Note: the PDK is modified. The flow below ran on ASAP7 with modified .lib files, in which the cells' delays, pin capacitances and power were randomly rescaled. The results are therefore not those of the original ASAP7. The other PDK files (.lef, .gds, wire RC) are unchanged.

[src/rtl/if_pkg.sv]
// Shared types and constants for the instruction fetch stage.
package if_pkg;

  localparam int unsigned PC_W    = 16;
  localparam int unsigned INSTR_W = 16;

  localparam logic [INSTR_W-1:0] NOP_DEFAULT = 16'h0000;

  typedef enum logic [1:0] {
    StFetch,
    StHold,
    StDrop
  } fetch_state_t;

  typedef struct packed {
    logic [PC_W-1:0]    pc;
    logic [PC_W-1:0]    pc_plus2;
    logic [INSTR_W-1:0] instr;
  } fetch_word_t;

  function automatic logic [PC_W-1:0] pc_inc(input logic [PC_W-1:0] pc);
    return pc + PC_W'(2);
  endfunction

  // Instruction addresses are halfword aligned.
  function automatic logic [PC_W-1:0] pc_align(input logic [PC_W-1:0] pc);
    return pc & ~PC_W'(1);
  endfunction

endpackage

[src/rtl/if_fetch_unit.sv]
// Instruction fetch stage: owns the PC, talks req/ack to instruction memory and
// feeds {pc, pc+2, instr, valid} to IF/ID, honouring stalls and redirects.
module if_fetch_unit
  import if_pkg::*;
#(
  parameter logic [PC_W-1:0]    RESET_PC  = 16'h0000,
  parameter logic [INSTR_W-1:0] NOP_INSTR = NOP_DEFAULT
) (
  input  logic               clk,
  input  logic               reset,
  input  logic               stall_i,
  input  logic               redirect_valid_i,
  input  logic [PC_W-1:0]    redirect_pc_i,
  output logic               imem_req_o,
  output logic [PC_W-1:0]    imem_addr_o,
  input  logic               imem_ack_i,
  input  logic [INSTR_W-1:0] imem_rdata_i,
  output logic [PC_W-1:0]    pc_o,
  output logic [PC_W-1:0]    pc_plus2_o,
  output logic [INSTR_W-1:0] instr_o,
  output logic               instr_valid_o
);

  localparam fetch_word_t ResetWord = '{pc: '0, pc_plus2: '0, instr: NOP_INSTR};

  fetch_state_t state_q, state_d;
  logic [PC_W-1:0] pc_q, pc_d;
  logic [PC_W-1:0] drop_addr_q, drop_addr_d;
  fetch_word_t     out_q, out_d;
  fetch_word_t     hold_q, hold_d;
  logic            valid_q, valid_d;
  fetch_word_t     fetched;

  assign fetched = '{pc: pc_q, pc_plus2: pc_inc(pc_q), instr: imem_rdata_i};

  // Request is a pure function of state so it stays stable until ack.
  assign imem_req_o  = (state_q != StHold);
  assign imem_addr_o = (state_q == StDrop) ? drop_addr_q : pc_q;

  always_comb begin
    state_d     = state_q;
    pc_d        = pc_q;
    drop_addr_d = drop_addr_q;
    out_d       = out_q;
    hold_d      = hold_q;
    valid_d     = valid_q;

    if (redirect_valid_i) begin
      pc_d        = pc_align(redirect_pc_i);
      out_d.instr = NOP_INSTR;
      valid_d     = 1'b0;
      unique case (state_q)
        StFetch: begin
          if (imem_ack_i) begin
            state_d = StFetch;
          end else begin
            // The pending request must still complete; remember its address.
            drop_addr_d = pc_q;
            state_d     = StDrop;
          end
        end
        StHold:  state_d = StFetch;
        StDrop:  state_d = StDrop;
        default: state_d = StFetch;
      endcase
    end else begin
      unique case (state_q)
        StFetch: begin
          if (imem_ack_i) begin
            pc_d = pc_inc(pc_q);
            if (stall_i) begin
              hold_d  = fetched;
              state_d = StHold;
            end else begin
              out_d   = fetched;
              valid_d = 1'b1;
            end
          end else if (!stall_i) begin
            out_d.instr = NOP_INSTR;
            valid_d     = 1'b0;
          end
        end
        StHold: begin
          if (!stall_i) begin
            out_d   = hold_q;
            valid_d = 1'b1;
            state_d = StFetch;
          end
        end
        StDrop: begin
          if (!stall_i) begin
            out_d.instr = NOP_INSTR;
            valid_d     = 1'b0;
          end
          if (imem_ack_i) begin
            state_d = StFetch;
          end
        end
        default: state_d = StFetch;
      endcase
    end
  end

  always_ff @(posedge clk or posedge reset) begin
    if (reset) begin
      state_q     <= StFetch;
      pc_q        <= pc_align(RESET_PC);
      drop_addr_q <= '0;
      out_q       <= ResetWord;
      hold_q      <= ResetWord;
      valid_q     <= 1'b0;
    end else begin
      state_q     <= state_d;
      pc_q        <= pc_d;
      drop_addr_q <= drop_addr_d;
      out_q       <= out_d;
      hold_q      <= hold_d;
      valid_q     <= valid_d;
    end
  end

  assign pc_o          = out_q.pc;
  assign pc_plus2_o    = out_q.pc_plus2;
  assign instr_o       = out_q.instr;
  assign instr_valid_o = valid_q;

endmodule

[config.mk]
export PLATFORM = asap7
export DESIGN_NAME = if_fetch_unit
export DESIGN_NICKNAME = d
export VERILOG_FILES = /design/src/rtl/if_pkg.sv /design/src/rtl/if_fetch_unit.sv
export SDC_FILE = /design/constraint.sdc
export NUM_CORES = 1
export LEC_CHECK = 0
export ABC_AREA = 1
export BC_NLDM_LIB_FILES = /design/modified/asap7sc7p5t_AO_RVT_FF_nldm_211120.lib /design/modified/asap7sc7p5t_INVBUF_RVT_FF_nldm_220122.lib /design/modified/asap7sc7p5t_OA_RVT_FF_nldm_211120.lib /design/modified/asap7sc7p5t_SIMPLE_RVT_FF_nldm_211120.lib /design/modified/asap7sc7p5t_SEQ_RVT_FF_nldm_220123.lib
export BUFFER_PORTS_ARGS = -buffer_cell BUFx4_ASAP7_75t_R
export CAP_MARGIN = 20
export CORE_ASPECT_RATIO = 1.5
export CORE_UTILIZATION = 40
export CORNER = BC
export DETAILED_ROUTE_END_ITERATION = 7
export PLACE_DENSITY_LB_ADDON = 0.15
export SYNTH_ARGS = -nofsm -noshare
export SYNTH_HDL_FRONTEND = slang
export SYNTH_SLANG_ARGS = --single-unit
[constraint.sdc]
# times in ps, capacitances in fF
create_clock -name clk -period 222 [get_ports clk]
set_input_delay 22.2 -clock clk [delete_from_list [all_inputs] [get_ports clk]]
set_output_delay 22.2 -clock clk [all_outputs]
set_load 3 [all_outputs]
[asap7_excerpts/config.mk]
# Some lines of asap7/config.mk
# A value set with ?= is a default, which the design's own settings replace.
export DONT_USE_CELLS          = *x1p*_ASAP7* *xp*_ASAP7*
export DONT_USE_CELLS          += SDF* ICG*
export IO_PLACER_H             ?= M4
export IO_PLACER_V             ?= M5
export PLACE_DENSITY ?= 0.60
export MIN_ROUTING_LAYER       ?= M2
export MIN_CLK_ROUTING_LAYER   ?= M4
export MAX_ROUTING_LAYER       ?= M7
[asap7_excerpts/tech.lef]
# Some lines of asap7/lef/asap7_tech_1x_201209.lef
LAYER M1
  TYPE ROUTING ;
  DIRECTION VERTICAL ;
  PITCH 0.036 ;
  WIDTH 0.018 ;
END M1
LAYER M2
  TYPE ROUTING ;
  DIRECTION HORIZONTAL ;
  WIDTH 0.018 ;
  PITCH 0.045 0.036 ;
END M2
LAYER M3
  TYPE ROUTING ;
  DIRECTION VERTICAL ;
  PITCH 0.036 ;
  WIDTH 0.018 ;
END M3
LAYER M4
  TYPE ROUTING ;
  DIRECTION HORIZONTAL ;
  PITCH 0.048 ;
  WIDTH 0.024 ;
END M4
LAYER M5
  TYPE ROUTING ;
  DIRECTION VERTICAL ;
  PITCH 0.048 ;
  WIDTH 0.024 ;
END M5
LAYER M6
  TYPE ROUTING ;
  DIRECTION HORIZONTAL ;
  PITCH 0.064 ;
  WIDTH 0.032 ;
END M6
LAYER M7
  TYPE ROUTING ;
  DIRECTION VERTICAL ;
  PITCH 0.064 ;
  WIDTH 0.032 ;
  TYPE ROUTING ;
  DIRECTION VERTICAL ;
END M7
# Some lines of asap7/lef/asap7sc7p5t_28_R_1x_220121a.lef
SITE asap7sc7p5t
  CLASS CORE ;
  SIZE 0.054 BY 0.270 ;
END asap7sc7p5t
[asap7_excerpts/setRC.tcl]
# Some lines of asap7/setRC.tcl
# kohm/um and fF/um, for estimates until the routed wires are extracted.
set_layer_rc -layer M2 -resistance 4.62311E-02 -capacitance 1.84542E-01
set_layer_rc -layer M3 -resistance 3.63251E-02 -capacitance 1.53955E-01
set_layer_rc -layer M4 -resistance 2.03083E-02 -capacitance 1.89434E-01
set_layer_rc -layer M5 -resistance 1.93005E-02 -capacitance 1.71593E-01
set_layer_rc -layer M6 -resistance 1.18619E-02 -capacitance 1.76146E-01
set_layer_rc -layer M7 -resistance 1.25311E-02 -capacitance 1.47030E-01
set_wire_rc -signal -resistance 3.23151E-02 -capacitance 1.73323E-01
set_wire_rc -clock -resistance 5.13971E-02 -capacitance 1.44549E-01
[asap7_excerpts/modified/cells.lib]
/* modified .lib: these are not the original PDK's values */
/* Excerpt of the modified library that the flow read. Cells: for some kinds of gate, the type with
   the most total area after synthesis of run 1. Some cells of the worst setup path after layout of
   run 1 are included. Some of that path's arcs have their delay table, with only the index points
   near the path's slews and loads. Of an arc's conditions, only those that set its delay on the
   path are kept. The other tables are samples, cut to their first index points. All files have the
   units and conditions of the first. Everything else is left out. */
/* /design/modified/asap7sc7p5t_AO_RVT_FF_nldm_211120.lib (modified) */
library (asap7sc7p5t_AO_RVT_FF_nldm_211120) {
  delay_model : table_lookup;
  capacitive_load_unit (1,ff);
  leakage_power_unit : "1pW";
  time_unit : "1ps";
  voltage_unit : "1V";
  nom_voltage : 0.77;
  lu_table_template (delay_template_7x7_x1) {
    variable_1 : input_net_transition;
    variable_2 : total_output_net_capacitance;
  }
  cell (AO21x1_ASAP7_75t_R) {
    area : 0.08748;
    leakage_power () {
      value : 96.7778;
    }
    pin (Y) {
      direction : output;
      function : "(A1 * A2) + (B)";
      max_capacitance : 46.08;
      timing () {
        related_pin : "B";
        timing_sense : positive_unate;
        timing_type : combinational;
        when : "(!A1 * A2)";
        cell_fall (delay_template_7x7_x1) {
          index_1 ("5, 10, 20");
          index_2 ("1.44, 2.88, 5.76");
          values ( \
            "16.4821, 20.1228, 26.7642", \
            "17.554, 21.1839, 27.8355", \
            "19.5799, 23.2317, 29.8864" \
          );
        }
      }
    }
    pin (A1) {
      direction : input;
      capacitance : 0.700609;
    }
    pin (A2) {
      direction : input;
      capacitance : 0.716615;
    }
    pin (B) {
      direction : input;
      capacitance : 0.716943;
    }
  }
}
/* /design/modified/asap7sc7p5t_INVBUF_RVT_FF_nldm_220122.lib (modified) */
library (asap7sc7p5t_INVBUF_RVT_FF_nldm_211120) {
  lu_table_template (delay_template_7x7_x1) {
    variable_1 : input_net_transition;
    variable_2 : total_output_net_capacitance;
  }
  cell (BUFx2_ASAP7_75t_R) {
    area : 0.0729;
    leakage_power () {
      value : 62.6246;
    }
    pin (Y) {
      direction : output;
      function : "A";
      max_capacitance : 92.16;
    }
    pin (A) {
      direction : input;
      capacitance : 0.634746;
    }
  }
  cell (BUFx4f_ASAP7_75t_R) {
    area : 0.11664;
    pin (Y) {
      direction : output;
      function : "A";
      max_capacitance : 184.32;
      timing () {
        related_pin : "A";
        timing_sense : positive_unate;
        timing_type : combinational;
        cell_fall (delay_template_7x7_x1) {
          index_1 ("5, 10, 20, 40");
          index_2 ("2.88, 5.76");
          values ( \
            "13.4601, 15.7565", \
            "15.2306, 17.5327", \
            "18.4441, 20.7001", \
            "23.2278, 25.6456" \
          );
        }
      }
    }
    pin (A) {
      direction : input;
      capacitance : 1.19895;
    }
  }
  cell (INVx1_ASAP7_75t_R) {
    area : 0.04374;
    leakage_power () {
      value : 42.7272;
    }
    pin (Y) {
      direction : output;
      function : "!A";
      max_capacitance : 46.08;
    }
    pin (A) {
      direction : input;
      capacitance : 0.820459;
    }
  }
  cell (INVx3_ASAP7_75t_R) {
    area : 0.0729;
    pin (Y) {
      direction : output;
      function : "!A";
      max_capacitance : 92.16;
      timing () {
        related_pin : "A";
        timing_sense : negative_unate;
        timing_type : combinational;
        cell_rise (delay_template_7x7_x1) {
          index_1 ("5, 10, 20");
          index_2 ("5.76, 11.52");
          values ( \
            "5.52008, 8.95274", \
            "6.66874, 10.1525", \
            "8.72668, 12.4205" \
          );
        }
      }
    }
    pin (A) {
      direction : input;
      capacitance : 2.35134;
    }
  }
}
/* /design/modified/asap7sc7p5t_OA_RVT_FF_nldm_211120.lib (modified) */
library (asap7sc7p5t_OA_RVT_FF_nldm_211120) {
  lu_table_template (delay_template_7x7_x1) {
    variable_1 : input_net_transition;
    variable_2 : total_output_net_capacitance;
  }
  cell (OA21x2_ASAP7_75t_R) {
    area : 0.10206;
    leakage_power () {
      value : 144.439;
    }
    pin (Y) {
      direction : output;
      function : "(A1 * B) + (A2 * B)";
      max_capacitance : 92.16;
      timing () {
        related_pin : "A1";
        timing_sense : positive_unate;
        timing_type : combinational;
        cell_rise (delay_template_7x7_x1) {
          index_1 ("5, 10, 20");
          index_2 ("1.44, 2.88");
          values ( \
            "16.0957, 18.7", \
            "17.5997, 20.2046", \
            "20.4832, 23.0613" \
          );
        }
      }
    }
    pin (A1) {
      direction : input;
      capacitance : 0.729661;
    }
    pin (A2) {
      direction : input;
      capacitance : 0.765218;
    }
    pin (B) {
      direction : input;
      capacitance : 0.750859;
    }
  }
}
/* /design/modified/asap7sc7p5t_SIMPLE_RVT_FF_nldm_211120.lib (modified) */
library (asap7sc7p5t_SIMPLE_RVT_FF_nldm_250407) {
  lu_table_template (delay_template_7x7) {
    variable_1 : input_net_transition;
    variable_2 : total_output_net_capacitance;
  }
  power_lut_template (power_template_7x7) {
    variable_1 : input_transition_time;
    variable_2 : total_output_net_capacitance;
  }
  cell (AND2x2_ASAP7_75t_R) {
    area : 0.08748;
    cell_leakage_power : 120.634;
    leakage_power () {
      value : 120.634;
    }
    pin (Y) {
      direction : output;
      function : "(A * B)";
      max_capacitance : 92.16;
      timing () {
        related_pin : "A";
        timing_sense : positive_unate;
        timing_type : combinational;
        cell_rise (delay_template_7x7) {
          index_1 ("5, 10, 20");
          index_2 ("1.44, 2.88");
          values ( \
            "12.6074, 14.7662", \
            "13.4489, 15.6056", \
            "14.9508, 17.1189" \
          );
        }
      }
    }
    pin (A) {
      direction : input;
      capacitance : 0.548561;
    }
    pin (B) {
      direction : input;
      capacitance : 0.559701;
    }
  }
  cell (NAND2x1_ASAP7_75t_R) {
    area : 0.08748;
    cell_leakage_power : 86.1669;
    leakage_power () {
      value : 86.1669;
    }
    pin (Y) {
      direction : output;
      function : "(!A) + (!B)";
      max_capacitance : 46.08;
      timing () {
        related_pin : "A";
        timing_sense : negative_unate;
        timing_type : combinational;
        cell_rise (delay_template_7x7) {
          index_1 ("5, 10");
          index_2 ("0.72, 1.44, 2.88");
          values ( \
            "6.04885, 7.61062, 10.6465", \
            "7.3273, 8.8984, 11.9549" \
          );
        }
      }
      internal_power () {
        related_pin : "B";
        rise_power (power_template_7x7) {
          index_1 ("5, 10, 20");
          index_2 ("0.72, 1.44, 2.88");
          values ( \
            "0.214963, 0.235024, 0.25338", \
            "0.196059, 0.213464, 0.233709", \
            "0.189376, 0.199788, 0.213757" \
          );
        }
      }
    }
    pin (A) {
      direction : input;
      capacitance : 0.981872;
    }
    pin (B) {
      direction : input;
      capacitance : 0.9833;
    }
  }
  cell (NOR2x1_ASAP7_75t_R) {
    area : 0.08748;
    cell_leakage_power : 31.1936;
    leakage_power () {
      value : 31.1936;
    }
    pin (Y) {
      direction : output;
      function : "(!A * !B)";
      max_capacitance : 46.08;
      timing () {
        related_pin : "B";
        timing_sense : negative_unate;
        timing_type : combinational;
        cell_fall (delay_template_7x7) {
          index_1 ("5, 10, 20, 40");
          index_2 ("0.72, 1.44, 2.88, 5.76");
          values ( \
            "4.20815, 5.53923, 8.07453, 13.0077", \
            "5.17843, 6.62279, 9.18282, 14.1473", \
            "6.43151, 8.34135, 11.3955, 16.4332", \
            "8.11483, 10.5973, 14.6054, 20.8445" \
          );
        }
      }
      internal_power () {
        related_pin : "B";
        rise_power (power_template_7x7) {
          index_1 ("5, 10");
          index_2 ("0.72, 1.44, 2.88");
          values ( \
            "0.466222, 0.476996, 0.485662", \
            "0.454242, 0.463178, 0.474953" \
          );
        }
      }
    }
    pin (A) {
      direction : input;
      capacitance : 1.32912;
    }
    pin (B) {
      direction : input;
      capacitance : 1.34711;
    }
  }
  cell (OR4x1_ASAP7_75t_R) {
    area : 0.10206;
    cell_leakage_power : 87.4113;
    leakage_power () {
      value : 87.4113;
    }
    pin (Y) {
      direction : output;
      function : "(A) + (B) + (C) + (D)";
      max_capacitance : 46.08;
      timing () {
        related_pin : "A";
        timing_sense : positive_unate;
        timing_type : combinational;
        cell_rise (delay_template_7x7) {
          index_1 ("5, 10");
          index_2 ("0.72, 1.44");
          values ( \
            "5.53801, 6.68146", \
            "6.32929, 7.47412" \
          );
        }
      }
    }
    pin (A) {
      direction : input;
      capacitance : 0.604376;
    }
    pin (B) {
      direction : input;
      capacitance : 0.564553;
    }
    pin (C) {
      direction : input;
      capacitance : 0.563347;
    }
    pin (D) {
      direction : input;
      capacitance : 0.580008;
    }
  }
  cell (TIEHIx1_ASAP7_75t_R) {
    area : 0.04374;
    cell_leakage_power : 1.15889;
    leakage_power () {
      value : 1.15889;
    }
    pin (H) {
      direction : output;
      function : "1";
    }
  }
  cell (XOR2x2_ASAP7_75t_R) {
    area : 0.16038;
    cell_leakage_power : 123.022;
    leakage_power () {
      value : 123.022;
    }
    pin (Y) {
      direction : output;
      function : "(A * !B) + (!A * B)";
      max_capacitance : 92.16;
      timing () {
        related_pin : "A";
        timing_sense : non_unate;
        timing_type : combinational;
        cell_rise (delay_template_7x7) {
          index_1 ("5, 10, 20");
          index_2 ("1.44, 2.88, 5.76");
          values ( \
            "18.0726, 20.0952, 23.5384", \
            "19.2206, 21.2465, 24.6889", \
            "21.2171, 23.2447, 26.6893" \
          );
        }
      }
    }
    pin (A) {
      direction : input;
      capacitance : 1.29457;
    }
    pin (B) {
      direction : input;
      capacitance : 1.40626;
    }
  }
}
/* /design/modified/asap7sc7p5t_SEQ_RVT_FF_nldm_220123.lib (modified) */
library (asap7sc7p5t_SEQ_RVT_FF_nldm_220123) {
  lu_table_template (delay_template_7x7) {
    variable_1 : input_net_transition;
    variable_2 : total_output_net_capacitance;
  }
  power_lut_template (passive_power_template_7x1) {
    variable_1 : input_transition_time;
  }
  cell (DFFASRHQNx1_ASAP7_75t_R) {
    area : 0.37908;
    leakage_power () {
      value : 148.723;
    }
    pin (QN) {
      direction : output;
      function : "IQN";
      max_capacitance : 46.08;
      timing () {
        related_pin : "CLK";
        timing_sense : non_unate;
        timing_type : rising_edge;
        cell_fall (delay_template_7x7) {
          index_1 ("10, 20");
          index_2 ("2.88, 5.76");
          values ( \
            "44.4309, 53.2909", \
            "47.0112, 55.8716" \
          );
        }
      }
    }
    pin (CLK) {
      direction : input;
      capacitance : 0.613845;
      internal_power () {
        when : "(!D * !RESETN * !SETN * !QN)";
        rise_power (passive_power_template_7x1) {
          index_1 ("5, 10, 20");
          values ( \
            "0.44823, 0.441744, 0.435462" \
          );
        }
      }
    }
    pin (D) {
      direction : input;
      capacitance : 0.760583;
    }
    pin (RESETN) {
      direction : input;
      capacitance : 0.979549;
    }
    pin (SETN) {
      direction : input;
      capacitance : 1.42064;
    }
    ff (IQN,IQNN) {
      clear : "!SETN";
      clocked_on : "CLK";
      next_state : "!D";
      preset : "!RESETN";
    }
  }
}
(results with the modified .lib)
======== The excerpt's cells in the synthesized netlist of run 1 ========
cells by type
  cell                           number  total area (µm²)
  DFFASRHQNx1                    125     47.385
  NOR2x1                         140     12.247
  NAND2x1                        130     11.372
  AO21x1                         117     10.235
  OR4x1                          38      3.878
  OA21x2                         37      3.776
  INVx1                          78      3.412
  BUFx2                          28      2.041
  AND2x2                         13      1.137
  XOR2x2                         5       0.802
  BUFx4f                         4       0.467
  INVx3                          1       0.073
  TIEHIx1                        1       0.044
  types not in the excerpt (18)  102     12.306
  all cells                      819     109.175

======== Slew, load and delay along the final worst setup path of run 1 ========
Extracted parasitics: loads include the wires, and delays are computed at the effective capacitance, not at the whole load.
start of the path
  path kind ............................... register -> output
  clock arrival at the launching flip-flop .. 68.1 ps
arc by arc
  cell         arc        edges         input wire delay (ps)  input slew (ps)  load capacitance (fF)  arc delay (ps)  arrival at the output (ps)
  DFFASRHQNx1  CLK -> QN  rise -> fall  0.0                    12.8             3.05                   45.5            113.6
  INVx1        A -> Y     fall -> rise  0.5                    26.0             2.23                   10.3            124.4
  NOR2x1       B -> Y     rise -> fall  0.2                    13.3             3.28                   10.5            135.0
  INVx3        A -> Y     fall -> rise  0.3                    19.4             8.84                   10.0            145.3
  BUFx6f       A -> Y     rise -> rise  0.9                    15.9             6.76                   16.9            163.2
  NOR2x1       B -> Y     rise -> fall  1.0                    11.6             0.78                   5.5             169.6
  AO21x1       B -> Y     fall -> fall  0.0                    8.9              2.16                   18.9            188.6
  BUFx4f       A -> Y     fall -> fall  0.5                    14.4             3.10                   16.7            205.8
at the end point
  arrival time ............................ 206.1 ps
  data required time ...................... 199.8 ps
  path slack .............................. -6.3 ps

(results with the modified .lib)
==> metrics, run 1 <==
status=finished, violations left; failing checks=negative setup slack; max cap viols=0; Peak VDD IR=between 6 and 7 mV; Post-Place Cells=1171; final wirelength=around 2500 um; Synth Flop Type=DFFASRHQNx1; Yosys reg bits=about 130; vias in the first global route=around 7.4k; share of cells above drive strength 1=0.2975; Die X=between 15 and 20 um; RSZ-0062 raised after global routing=yes; Iteration-0 DRC Markers=182; area leader, netlist=DFFASRHQNx1; minimum clock period after layout=228.3 ps; H-Tree Depth=4; CTS clk-pin slew, worst paths=approximately 13 ps; Clk pwr share=0.277; top cells by area, synth=DFFASRHQNx1, NOR2x1, NAND2x1; Crit. End Element=output pin; boundary pin count=between 100 and 150; initial core utilization=0.4064; final hold vios=0; die area=between 300 and 400 um2; Fillers=~1.5k; Port-buffer cells=98; clk sinks=approximately 130; wire per inst=about 1.9 um; final count of negative-setup-slack endpoints=15; post-synthesis average cell area=roughly 0.13 um2; CTS tree=built; Via density=between 6 and 7; cts bufs inserted=17; type of origin of the critical path=register; clock buffer depth=2; area grow syn2layout=27.91%; CP required=between 150 and 200 ps; Tot GR Track Use=0.08901; Post-synth ARST share=1.000; critical path arrival=approximately 210 ps; P per Cell Area=approximately 27000 nW/um2; Cell Count, Final, Fillers Out=1301; row count=between 70 and 80; drt drc=0; top post-synthesis cells by count=NOR2x1, NAND2x1, DFFASRHQNx1; First-pass DRT Iterations=3; WS Path Type=reg -> out; pin count of the biggest net entering global routing=38; cell with the most instances after synthesis=NOR2x1; Critical Path Fanout Max=6; clock latency on the worst-skew pair=between 60 and 70 ps; Worst Skew=around 4.3 ps; synth unique cells=31; Max Slew Vio Count=0; area share of the largest cell type after synthesis=0.4340; Core Region=~270 um2; GP Congestion=0.5512; HP Class=in -> async; mapped cell area=between 100 and 150 um2; via count=a little under 8k; antenna cells=0; Post-DRT Antenna Nets=0; cells after synthesis=a little over 800; NetSw=around 1.2 mW; Die Y=~22 um; GR Overflow Total=0; Pwr Total=3.714 mW; Tightest Pin Transition=around 110 ps; Seq/Total Area, Yosys=0.4340; clock root buffer=BUFx4; leakage power=roughly 67 nW; internal power=between 2 and 3 mW; Synth Warn #=1; final worst slack=-6.310 ps; Post-DP HPWL=1719 um; Reg area=approximately 47 um2; first-pass GRT wire length=around 3900 um; final worst-path cycle share=1.028; fin nets=around 1.2k; switch share=0.3216; slew margin rel.=0.6423; Sequential Power Share=0.406; Max Freq=approximately 4400 MHz; multi-input gate area in the final layout=between 50 and 60 um2; proportion of power drawn by combinational gates=0.318
## worst paths after layout
path,start,endpoint,slack [ps],depth (start not counted)
setup reg to reg,state_q[1],hold_q[1],13,9
max in group asynchronous,reset,hold_q[43],143,5
setup / recovery,state_q[0],imem_addr_o[14],-6,7
min in group clk,redirect_pc_i[8],pc_q[8],5,5
hold reg to reg,hold_q[17],hold_q[17],38,1
hold / removal,reset,instr_o[13],5,4
## cells in the final DEF (no fill, tap or decap), types with 9 or more instances in the layout
cell type and instances:
NOR2x1 141, NAND2x1 130, DFFASRHQNx1 125, TIEHIx1 125, AO21x1 117, BUFx2 91, BUFx4 83, INVx1 76
OR4x1 38, OA21x2 37, BUFx3 23, BUFx4f 17, BUFx10 16, BUFx6f 15, AND2x2 13, AOI21x1 12
INVx2 10, AND3x1 10, OR2x2 10, OAI21x1 9, AO22x1 9
## cell type report
cell class | instances | area share
flip-flops and latches | 125 | 0.3393
repair buffers | 226 | 0.1514
clock inverters | 12 | 0.006056
well taps | 148 | 0.03090
clock buffers | 20 | 0.02631
multi-input cells | 557 | 0.3774
tie cells | 128 | 0.04009
inverters | 84 | 0.02788
repair inverters | 1 | 0.0006264
## flip-flops by register name, summed over array words and instances, names as in the netlist
signal / cells
instr_o: 16
state_q: 2
pc_q: 15
pc_o: 15
hold_q: 46
pc_plus2_o: 15
drop_addr_q: 15
instr_valid_o: 1
## through the flow
stage               cell area, um2  TNS (ps)    util  setup slack (ps)  hold WS (ps)
floorplan                    114.7         0       -             10.40         24.92
global placement             127.2         0  0.4735             23.46         37.08
detailed placement           127.2         0  0.4735             22.22         37.47
CTS                          139.4    -181.3  0.5188            -14.89         1.697
global route                 139.6    -194.1  0.5198            -15.19         1.412
finish                       139.6    -62.06  0.5198            -6.310         5.080
## cell families after synthesis
kind of cell,synth area share
and+or+nand+nor,0.3102
other,0.0008013
DFF,0.4340
xor gates and xnor gates,0.008814
AOI/OAI and AO/OA,0.1629
buffers and inverters,0.08320
## layer usage
layer | vias to the layer above | global-route usage | routed length, um
M2 | 4368 | 0.1824 | 915
M4 | 61 | 0.02263 | 138
M6 | 0 | 0 | 0
M3 | 316 | 0.1984 | 1364
M1 | 3140 | - | -
M5 | 0 | 0.02771 | 61
M7 | - | 0 | 0
## power by group through the flow
stage	logic (mW)	registers, mW	clock network, mW
global route	1.23	1.52	1.07
CTS	1.19	1.51	1.04
floorplan	0.801	1.52	0
global placement	1.09	1.53	0
finish	1.18	1.51	1.03
detailed placement	1.10	1.53	0
## timing repair
action,CTS,global route
hold endpoints to repair,82,0
hold buffers,89,0
gates cloned,2,1
setup endpoints to repair,16,17
pin swaps,0,1
setup buffers,5,2
gates resized for setup,30,0
## critical path, stage by stage (launching register included)
cell and delay, ps:
DFFASRHQNx1 45, INVx1 10, NOR2x1 10, INVx3 10
BUFx6f 17, NOR2x1 6, AO21x1 19, BUFx4f 17
Note: power is estimated with default switching activity, not from simulation.
==> run 2, diff against run 1 <==
--- a/config.mk
+++ b/config.mk
@@ -5,7 +5,7 @@
 export SDC_FILE = /design/constraint.sdc
 export NUM_CORES = 1
 export LEC_CHECK = 0
-export ABC_AREA = 1
+export ABC_AREA = 0
 export BC_NLDM_LIB_FILES = /design/modified/asap7sc7p5t_AO_RVT_FF_nldm_211120.lib /design/modified/asap7sc7p5t_INVBUF_RVT_FF_nldm_220122.lib /design/modified/asap7sc7p5t_OA_RVT_FF_nldm_211120.lib /design/modified/asap7sc7p5t_SIMPLE_RVT_FF_nldm_211120.lib /design/modified/asap7sc7p5t_SEQ_RVT_FF_nldm_220123.lib
 export BUFFER_PORTS_ARGS = -buffer_cell BUFx4_ASAP7_75t_R
 export CAP_MARGIN = 20
(results with the modified .lib)
==> run 2 against run 1 <==
  * The run now ends clean
  * Cell count decreased by 14%
  * Critical path type unchanged
  * Largest power group unchanged
  * Hold slack got worse by 1.9 ps
  * Setup slack better by 7.6 ps
  * Sequential power decreased by 3%
==> metrics, run 2 <==
status=finished clean (was finished, violations left); boundary pin count=103 (unchanged); clock buffer depth=2 (unchanged); top cells by area, synth=DFFASRHQNx1, AO21x1, OA21x2 (was DFFASRHQNx1, NOR2x1, NAND2x1); Post-DP HPWL=1660 um (was 1719 um); Synth Flop Type=DFFASRHQNx1 (unchanged); commonest cells after routing, fill and taps aside=DFFASRHQNx1, TIEHIx1, INVx1 (was NOR2x1, NAND2x1, DFFASRHQNx1, TIEHIx1, AO21x1); synth unique cells=39 (was 31); Via density=6.593 (was 6.061); type of origin of the critical path=register (unchanged); area grow syn2layout=31.31% (was 27.91%); mapped cell area=95.97 um2 (was 109.2 um2); minimum clock period after layout=220.7 ps (was 228.3 ps); area leader, netlist=DFFASRHQNx1 (unchanged); final wirelength=2338 um (was 2479 um); die area=307.1 um2 (was 344.4 um2); CTS tree=built (unchanged); CTS clk-pin slew, worst paths=14 ps (was 13 ps); Post-Place Cells=990 (was 1171); max FFs per register=46 (unchanged); Synth Warn #=1 (unchanged); fin nets=1002 (was 1177); drt drc=0 (unchanged); cts bufs inserted=17 (unchanged); GR Overflow Total=0 (unchanged); slew margin rel.=0.6623 (was 0.6423); Max Freq=4531 MHz (was 4380 MHz); Peak VDD IR=8.485 mV (was 6.224 mV); Core Region=234.4 um2 (was 268.7 um2); clk sinks=125 (unchanged); P per Cell Area=28590 nW/um2 (was 26600 nW/um2); post-route design area=126.0 um2 (was 139.6 um2); wire per inst=2.095 um (was 1.905 um); Reg with most FFs=hold_q (unchanged); Die X=14.65 um (was 15.49 um); Seq/Total Area, Yosys=0.4938 (was 0.4340); Cell Count, Final, Fillers Out=1116 (was 1301); HP Class=in -> reg (was in -> async); wire length on M2=805 um (was 915 um); share of cells above drive strength 1=0.3814 (was 0.2975); Yosys reg bits=125 (unchanged); clock root buffer=BUFx4 (unchanged); Worst Skew=4.497 ps (was 4.332 ps); final core occ=0.5376 (was 0.5198); row count=69 (was 74); pin count of the biggest net entering global routing=35 (was 38); Die Y=20.97 um (was 22.23 um); Worst Setup Slack post-DPL=21.70 ps (was 22.22 ps); Critical Path Fanout Max=6 (unchanged); Post-DRT Antenna Nets=0 (unchanged); area share of the largest cell type after synthesis=0.4938 (was 0.4340); Iteration-0 DRC Markers=213 (was 182); final setup TNS=0 ps (was -62.06 ps); critical path arrival=198 ps (was 206 ps); Port-buffer cells=98 (unchanged); Post-synth ARST share=1.000 (unchanged); Crit. End Element=output pin (unchanged); post-synthesis average cell area=0.1470 um2 (was 0.1333 um2); WS Path Type=reg -> out (unchanged); Max Slew Vio Count=0 (unchanged); DR WL M4=192 um (was 138 um); via count=7358 (was 7885); Fillers=1286 (was 1498); routed wire length on M3=1278 um (was 1364 um); Tightest Pin Transition=108.1 ps (was 114.5 ps); final hold vios=0 (unchanged); initial core utilization=0.4094 (was 0.4064); leakage power=59.67 nW (was 67.06 nW); CP required=200 ps (about the same); final worst slack=1.305 ps (was -6.310 ps); dpl cell area=113.5 um2 (was 127.2 um2); GP Congestion=0.5689 (was 0.5512); H-Tree Depth=4 (unchanged); final worst-path cycle share=0.9941 (was 1.028); cell with the most instances after synthesis=DFFASRHQNx1 (was NOR2x1); Tot GR Track Use=0.09329 (was 0.08901); vias in the first global route=6890 (was 7378); clock latency on the worst-skew pair=69 ps (about the same); first-pass GRT wire length=3629 um (was 3882 um); antenna cells=0 (unchanged); RSZ-0062 raised after global routing=yes (unchanged); First-pass DRT Iterations=4 (was 3); cells after synthesis=653 (was 819); max cap viols=0 (unchanged); top post-synthesis cells by count=DFFASRHQNx1, INVx1, AO21x1 (was NOR2x1, NAND2x1, DFFASRHQNx1); final count of negative-setup-slack endpoints=0 (was 15)
[run 2: cell count changes in the layout (fill, tap and decap cells not counted), sizes merged, moves of 22 or more]
| cell | before | now |
|---|---|---|
| AO21 | 117 | 88 |
| INV | 97 | 119 |
| NAND2 | 134 | 35 |
| NOR2 | 144 | 11 |
| OA21 | 37 | 60 |
| OA211 | 0 | 24 |
| OR4 | 38 | 5 |
[run 2: per-stage QoR]
| step | power, mW | hold WS (ps) |
|---|---|---|
| floorplan | 2.235 | 25.16 |
| detailed placement | 2.510 | 36.91 |
| CTS | 3.600 | 0.06384 |
| global route | 3.690 | 0.2195 |
| global placement | 2.500 | 36.73 |
| finish | 3.602 | 3.170 |
[run 2: final cells by class]
class / instances / area, um2 / area share
multi-input combinational: 366 / 38.72 / 0.3073
clock buffer: 18 / 3.485 / 0.02765
sequential: 125 / 47.39 / 0.3760
timing repair buffer: 222 / 20.91 / 0.1659
tie: 128 / 5.599 / 0.04443
inverter: 105 / 4.739 / 0.03760
tap: 138 / 4.024 / 0.03193
clock inverter: 14 / 1.152 / 0.009140
[run 2: timing repair]
| action | 4_1_cts | 5_1_grt |
|---|---|---|
| endpoints found under the hold margin | 86 | 3 |
| gates resized for setup | 20 | 18 |
| hold buffers | 79 | 3 |
| pin swaps | 0 | 2 |
| gates cloned | 1 | 2 |
| setup buffers | 4 | 5 |
| setup endpoints to repair | 14 | 16 |
[run 2: kinds of logic after synthesis]
kind of cell,count (synthesis),share of synthesized area
simple gates,106,0.1021
compound gates,247,0.2800
other cells,2,0.0009116
xor+xnor,12,0.02005
flops,125,0.4938
buf+inv,160,0.1018
fa+ha+maj,1,0.001367
[run 2: critical path: stages, from the launching register on]
cell and delay (ps):
DFFASRHQNx1 44, BUFx3 21, NAND2x2 13, BUFx6f 19
AOI21x1 10, BUFx4f 20
[run 2: per-layer routing]
layer | GRT usage | up-vias | part of all wire
M7 | 0 | - | 0
M6 | 0 | 0 | 0
M5 | 0.02383 | 0 | 0.027
M4 | 0.02592 | 72 | 0.082
M3 | 0.2078 | 474 | 0.55
M2 | 0.1945 | 4103 | 0.34
M1 | - | 2709 | -
[run 2: power by group]
| part | switching, mW | internal, mW | leakage, nW | total, mW |
|---|---|---|---|---|
| Combinational | 0.518 | 0.580 | 44.8 | 1.10 |
| Sequential | 0.134 | 1.33 | 11.4 | 1.46 |
| Clock | 0.447 | 0.596 | 3.46 | 1.04 |
| Total | 1.10 | 2.50 | 59.7 | 3.60 |
[run 2: final timing paths]
| kind | start | to | slack [ps] | cells past startpoint |
|---|---|---|---|---|
| min reg2reg | hold_q[30] | hold_q[30] | 37 | 1 |
| min | imem_rdata_i[13] | instr_o[13] | 3 | 5 |
| min in group asynchronous | reset | pc_o[15] | 14 | 5 |
| max reg2reg | state_q[0] | pc_q[10] | 7 | 9 |
| max in group asynchronous | reset | pc_o[5] | 122 | 6 |
| max | state_q[0] | imem_addr_o[1] | 1 | 5 |
==> run 3, diff against run 2 <==
--- a/config.mk
+++ b/config.mk
@@ -7,7 +7,7 @@
 export LEC_CHECK = 0
 export ABC_AREA = 0
 export BC_NLDM_LIB_FILES = /design/modified/asap7sc7p5t_AO_RVT_FF_nldm_211120.lib /design/modified/asap7sc7p5t_INVBUF_RVT_FF_nldm_220122.lib /design/modified/asap7sc7p5t_OA_RVT_FF_nldm_211120.lib /design/modified/asap7sc7p5t_SIMPLE_RVT_FF_nldm_211120.lib /design/modified/asap7sc7p5t_SEQ_RVT_FF_nldm_220123.lib
-export BUFFER_PORTS_ARGS = -buffer_cell BUFx4_ASAP7_75t_R
+export BUFFER_PORTS_ARGS = -buffer_cell BUFx2_ASAP7_75t_R
 export CAP_MARGIN = 20
 export CORE_ASPECT_RATIO = 1.5
 export CORE_UTILIZATION = 40
(results with the modified .lib)
==> run 3 against run 2 <==
  * The flow now finishes with violations (negative setup slack)
  * Non-clock buffer count rose by 34
  * Die area did not move
  * Clock power barely moved
  * Core utilization rose by 0.18 points
  * First-iteration DRC count fell by 9.4%
  * Sequential power barely moved
  * Critical path depth did not move
  * Cell count rose by 3.1%
  * Combinational power fell by 4%
  * Final area rose by 0.34%
  * Fmax fell by 2.2%
  * Highest routed layer unchanged
==> metrics, run 3 (synthesized netlist as in run 2, its figures left out) <==
WS Path Type=reg -> out (unchanged); minimum clock period after layout=225.7 ps (was 220.7 ps); final worst-path cycle share=1.017 (was 0.9941); first-pass GRT wire length=3787 um (was 3629 um); leakage power=59.88 nW (was 59.67 nW); Tightest Pin Transition=99.94 ps (was 108.1 ps); Critical Path Fanout Max=6 (unchanged); area grow syn2layout=31.75% (was 31.31%); HP Class=in -> reg (unchanged); via count=7619 (was 7358); status=finished, violations left (was finished clean); type of origin of the critical path=register (unchanged); max cap viols=0 (unchanged); die area=307.1 um2 (unchanged); Max Freq=4431 MHz (was 4531 MHz); Hold WS=4.259 ps (was 3.170 ps); P per Cell Area=28120 nW/um2 (was 28590 nW/um2); wire length on M2=839 um (was 805 um); R2R setup slack=7 ps (about the same); CP max-delay cell=DFFASRHQNx1 (unchanged); slew margin rel.=0.6877 (was 0.6623); Die X=14.65 um (unchanged); Tot GR Track Use=0.09814 (was 0.09329); clock latency on the worst-skew pair=69 ps (about the same); First-pass DRT Iterations=5 (was 4); Most Frequent Cell on Critical Path=BUFx6f; Die Y=20.97 um (unchanged); boundary pin count=103 (unchanged); CTS clk-pin slew, worst paths=14 ps (about the same); Peak VDD IR=8.000 mV (was 8.485 mV); Post-DRT Antenna Nets=0 (unchanged); failing checks=negative setup slack; final hold vios=0 (unchanged); final wirelength=2421 um (was 2338 um); clock root buffer=BUFx4 (unchanged); pin count of the biggest net entering global routing=34 (was 35); Iteration-0 DRC Markers=193 (was 213); wire per inst=2.103 um (was 2.095 um); hold_sp=redirect_valid_i (was imem_rdata_i[13]); worst r2r dst=instr_o[4] (was pc_q[10]); commonest cells after routing, fill and taps aside=BUFx2, DFFASRHQNx1, TIEHIx1 (was DFFASRHQNx1, TIEHIx1, INVx1); antenna cells=0 (unchanged); Worst Setup Slack post-DPL=24.34 ps (was 21.70 ps); Core Region=234.4 um2 (unchanged); routed wire length on M3=1293 um (was 1278 um); final count of negative-setup-slack endpoints=9 (was 0); cts bufs inserted=17 (unchanged); FF-to-FF path depth=8 (was 9); crit-path cells=BUFx6f -> NAND2x2 -> BUFx6f -> AOI21x1 -> BUFx3 (was BUFx3 -> NAND2x2 -> BUFx6f -> AOI21x1 -> BUFx4f); RSZ-0062 raised after global routing=yes (unchanged); Crit. End Element=output pin (unchanged); row count=69 (unchanged); CP required=200 ps (about the same); fin nets=1037 (was 1002); H-Tree Depth=4 (unchanged); Max Slew Vio Count=0 (unchanged); critical path arrival=203 ps (was 198 ps); Worst path max stage delay=49 ps (was 44 ps); Reg with most FFs=hold_q (unchanged); drt drc=0 (unchanged); worst reg2reg path startpoint=state_q[0] (unchanged); DR WL M4=209 um (was 192 um); hold path depth=5 (unchanged); GP Congestion=0.5780 (was 0.5689); vias in the first global route=7263 (was 6890); share of cells above drive strength 1=0.4038 (was 0.3814); clock buffer depth=2 (unchanged); Via density=6.619 (was 6.593); GR Overflow Total=0 (unchanged); clk sinks=125 (unchanged); Worst Skew=4.950 ps (was 4.497 ps); CTS tree=built (unchanged); WHS Endpoint=instr_valid_o (was instr_o[13]); Port-buffer cells=98 (unchanged); initial core utilization=0.4094 (unchanged); max FFs per register=46 (unchanged); most common cell after layout, fill and taps aside=BUFx2; Post-DP HPWL=1645 um (was 1660 um); final worst slack=-3.671 ps (was 1.305 ps)
[run 3: critical path: cells and delay by family (launching register included)]
family          cells  cell delay (ps)
simple gates        1               12
flops               1               49
buf+inv             3               60
compound gates      1                9
[run 3: what timing repair did]
item                                    4_1_cts  5_1_grt
gates cloned                                  5        0
endpoints found under the setup margin       16       28
hold endpoints to repair                     86        0
gates resized for setup                      43        4
pin swaps                                     3        2
hold buffers                                112        0
setup buffers                                11        5
[run 3: routing by layer]
layer  track usage  up-vias  share of wire
M3          0.2161      493           0.53
M2          0.2008     4273           0.35
M7               0        -              0
M5         0.02850        0          0.033
M1               -     2779              -
M4         0.03139       74          0.086
M6               0        0              0
[run 3: how the worst max path moves through the flow]
stage | start | to | slack, ps | cells after the start
2_1_floorplan | reset | drop_addr_q[10] | 10 | 1
3_3_place_gp | state_q[0] | pc_o[15] | 27 | 6
3_5_place_dp | state_q[0] | pc_o[15] | 24 | 6
4_1_cts | state_q[0] | imem_addr_o[13] | -5 | 5
5_1_grt | state_q[0] | imem_addr_o[13] | -12 | 5
6_report | state_q[0] | imem_addr_o[13] | -4 | 5
[run 3: per-stage QoR]
| stage | power [mW] | cell area, um2 | utilization | instances | TNS (ps) |
|---|---|---|---|---|---|
| finish | 3.555 | 126.4 | 0.5394 | 1151 | -12.99 |
| global route | 3.646 | 126.4 | 0.5394 | 1151 | -121.1 |
| CTS | 3.562 | 125.9 | 0.5372 | 1147 | -24.52 |
| detailed placement | 2.430 | 110.5 | 0.4714 | 987 | 0 |
| global placement | 2.420 | 110.5 | 0.4714 | 987 | 0 |
| floorplan | 2.235 | 101.5 | - | 779 | 0 |
[run 3: report_power, final]
| group | switching, mW | total (mW) | internal [mW] |
|---|---|---|---|
| logic | 0.524 | 1.06 | 0.539 |
| clock network | 0.449 | 1.03 | 0.583 |
| registers | 0.133 | 1.46 | 1.33 |
[run 3: area by class of cell]
type	count	area, um2
Clock buffer	17	3.368
Timing Repair inverter	1	0.08748
Clock inverter	15	1.196
Tie cell	128	5.599
Multi-Input combinational cell	366	38.84
Timing Repair Buffer	256	21.17
Tap cell	138	4.024
Inverter	105	4.768
Sequential cell	125	47.39
Fill cell	1237	108.0
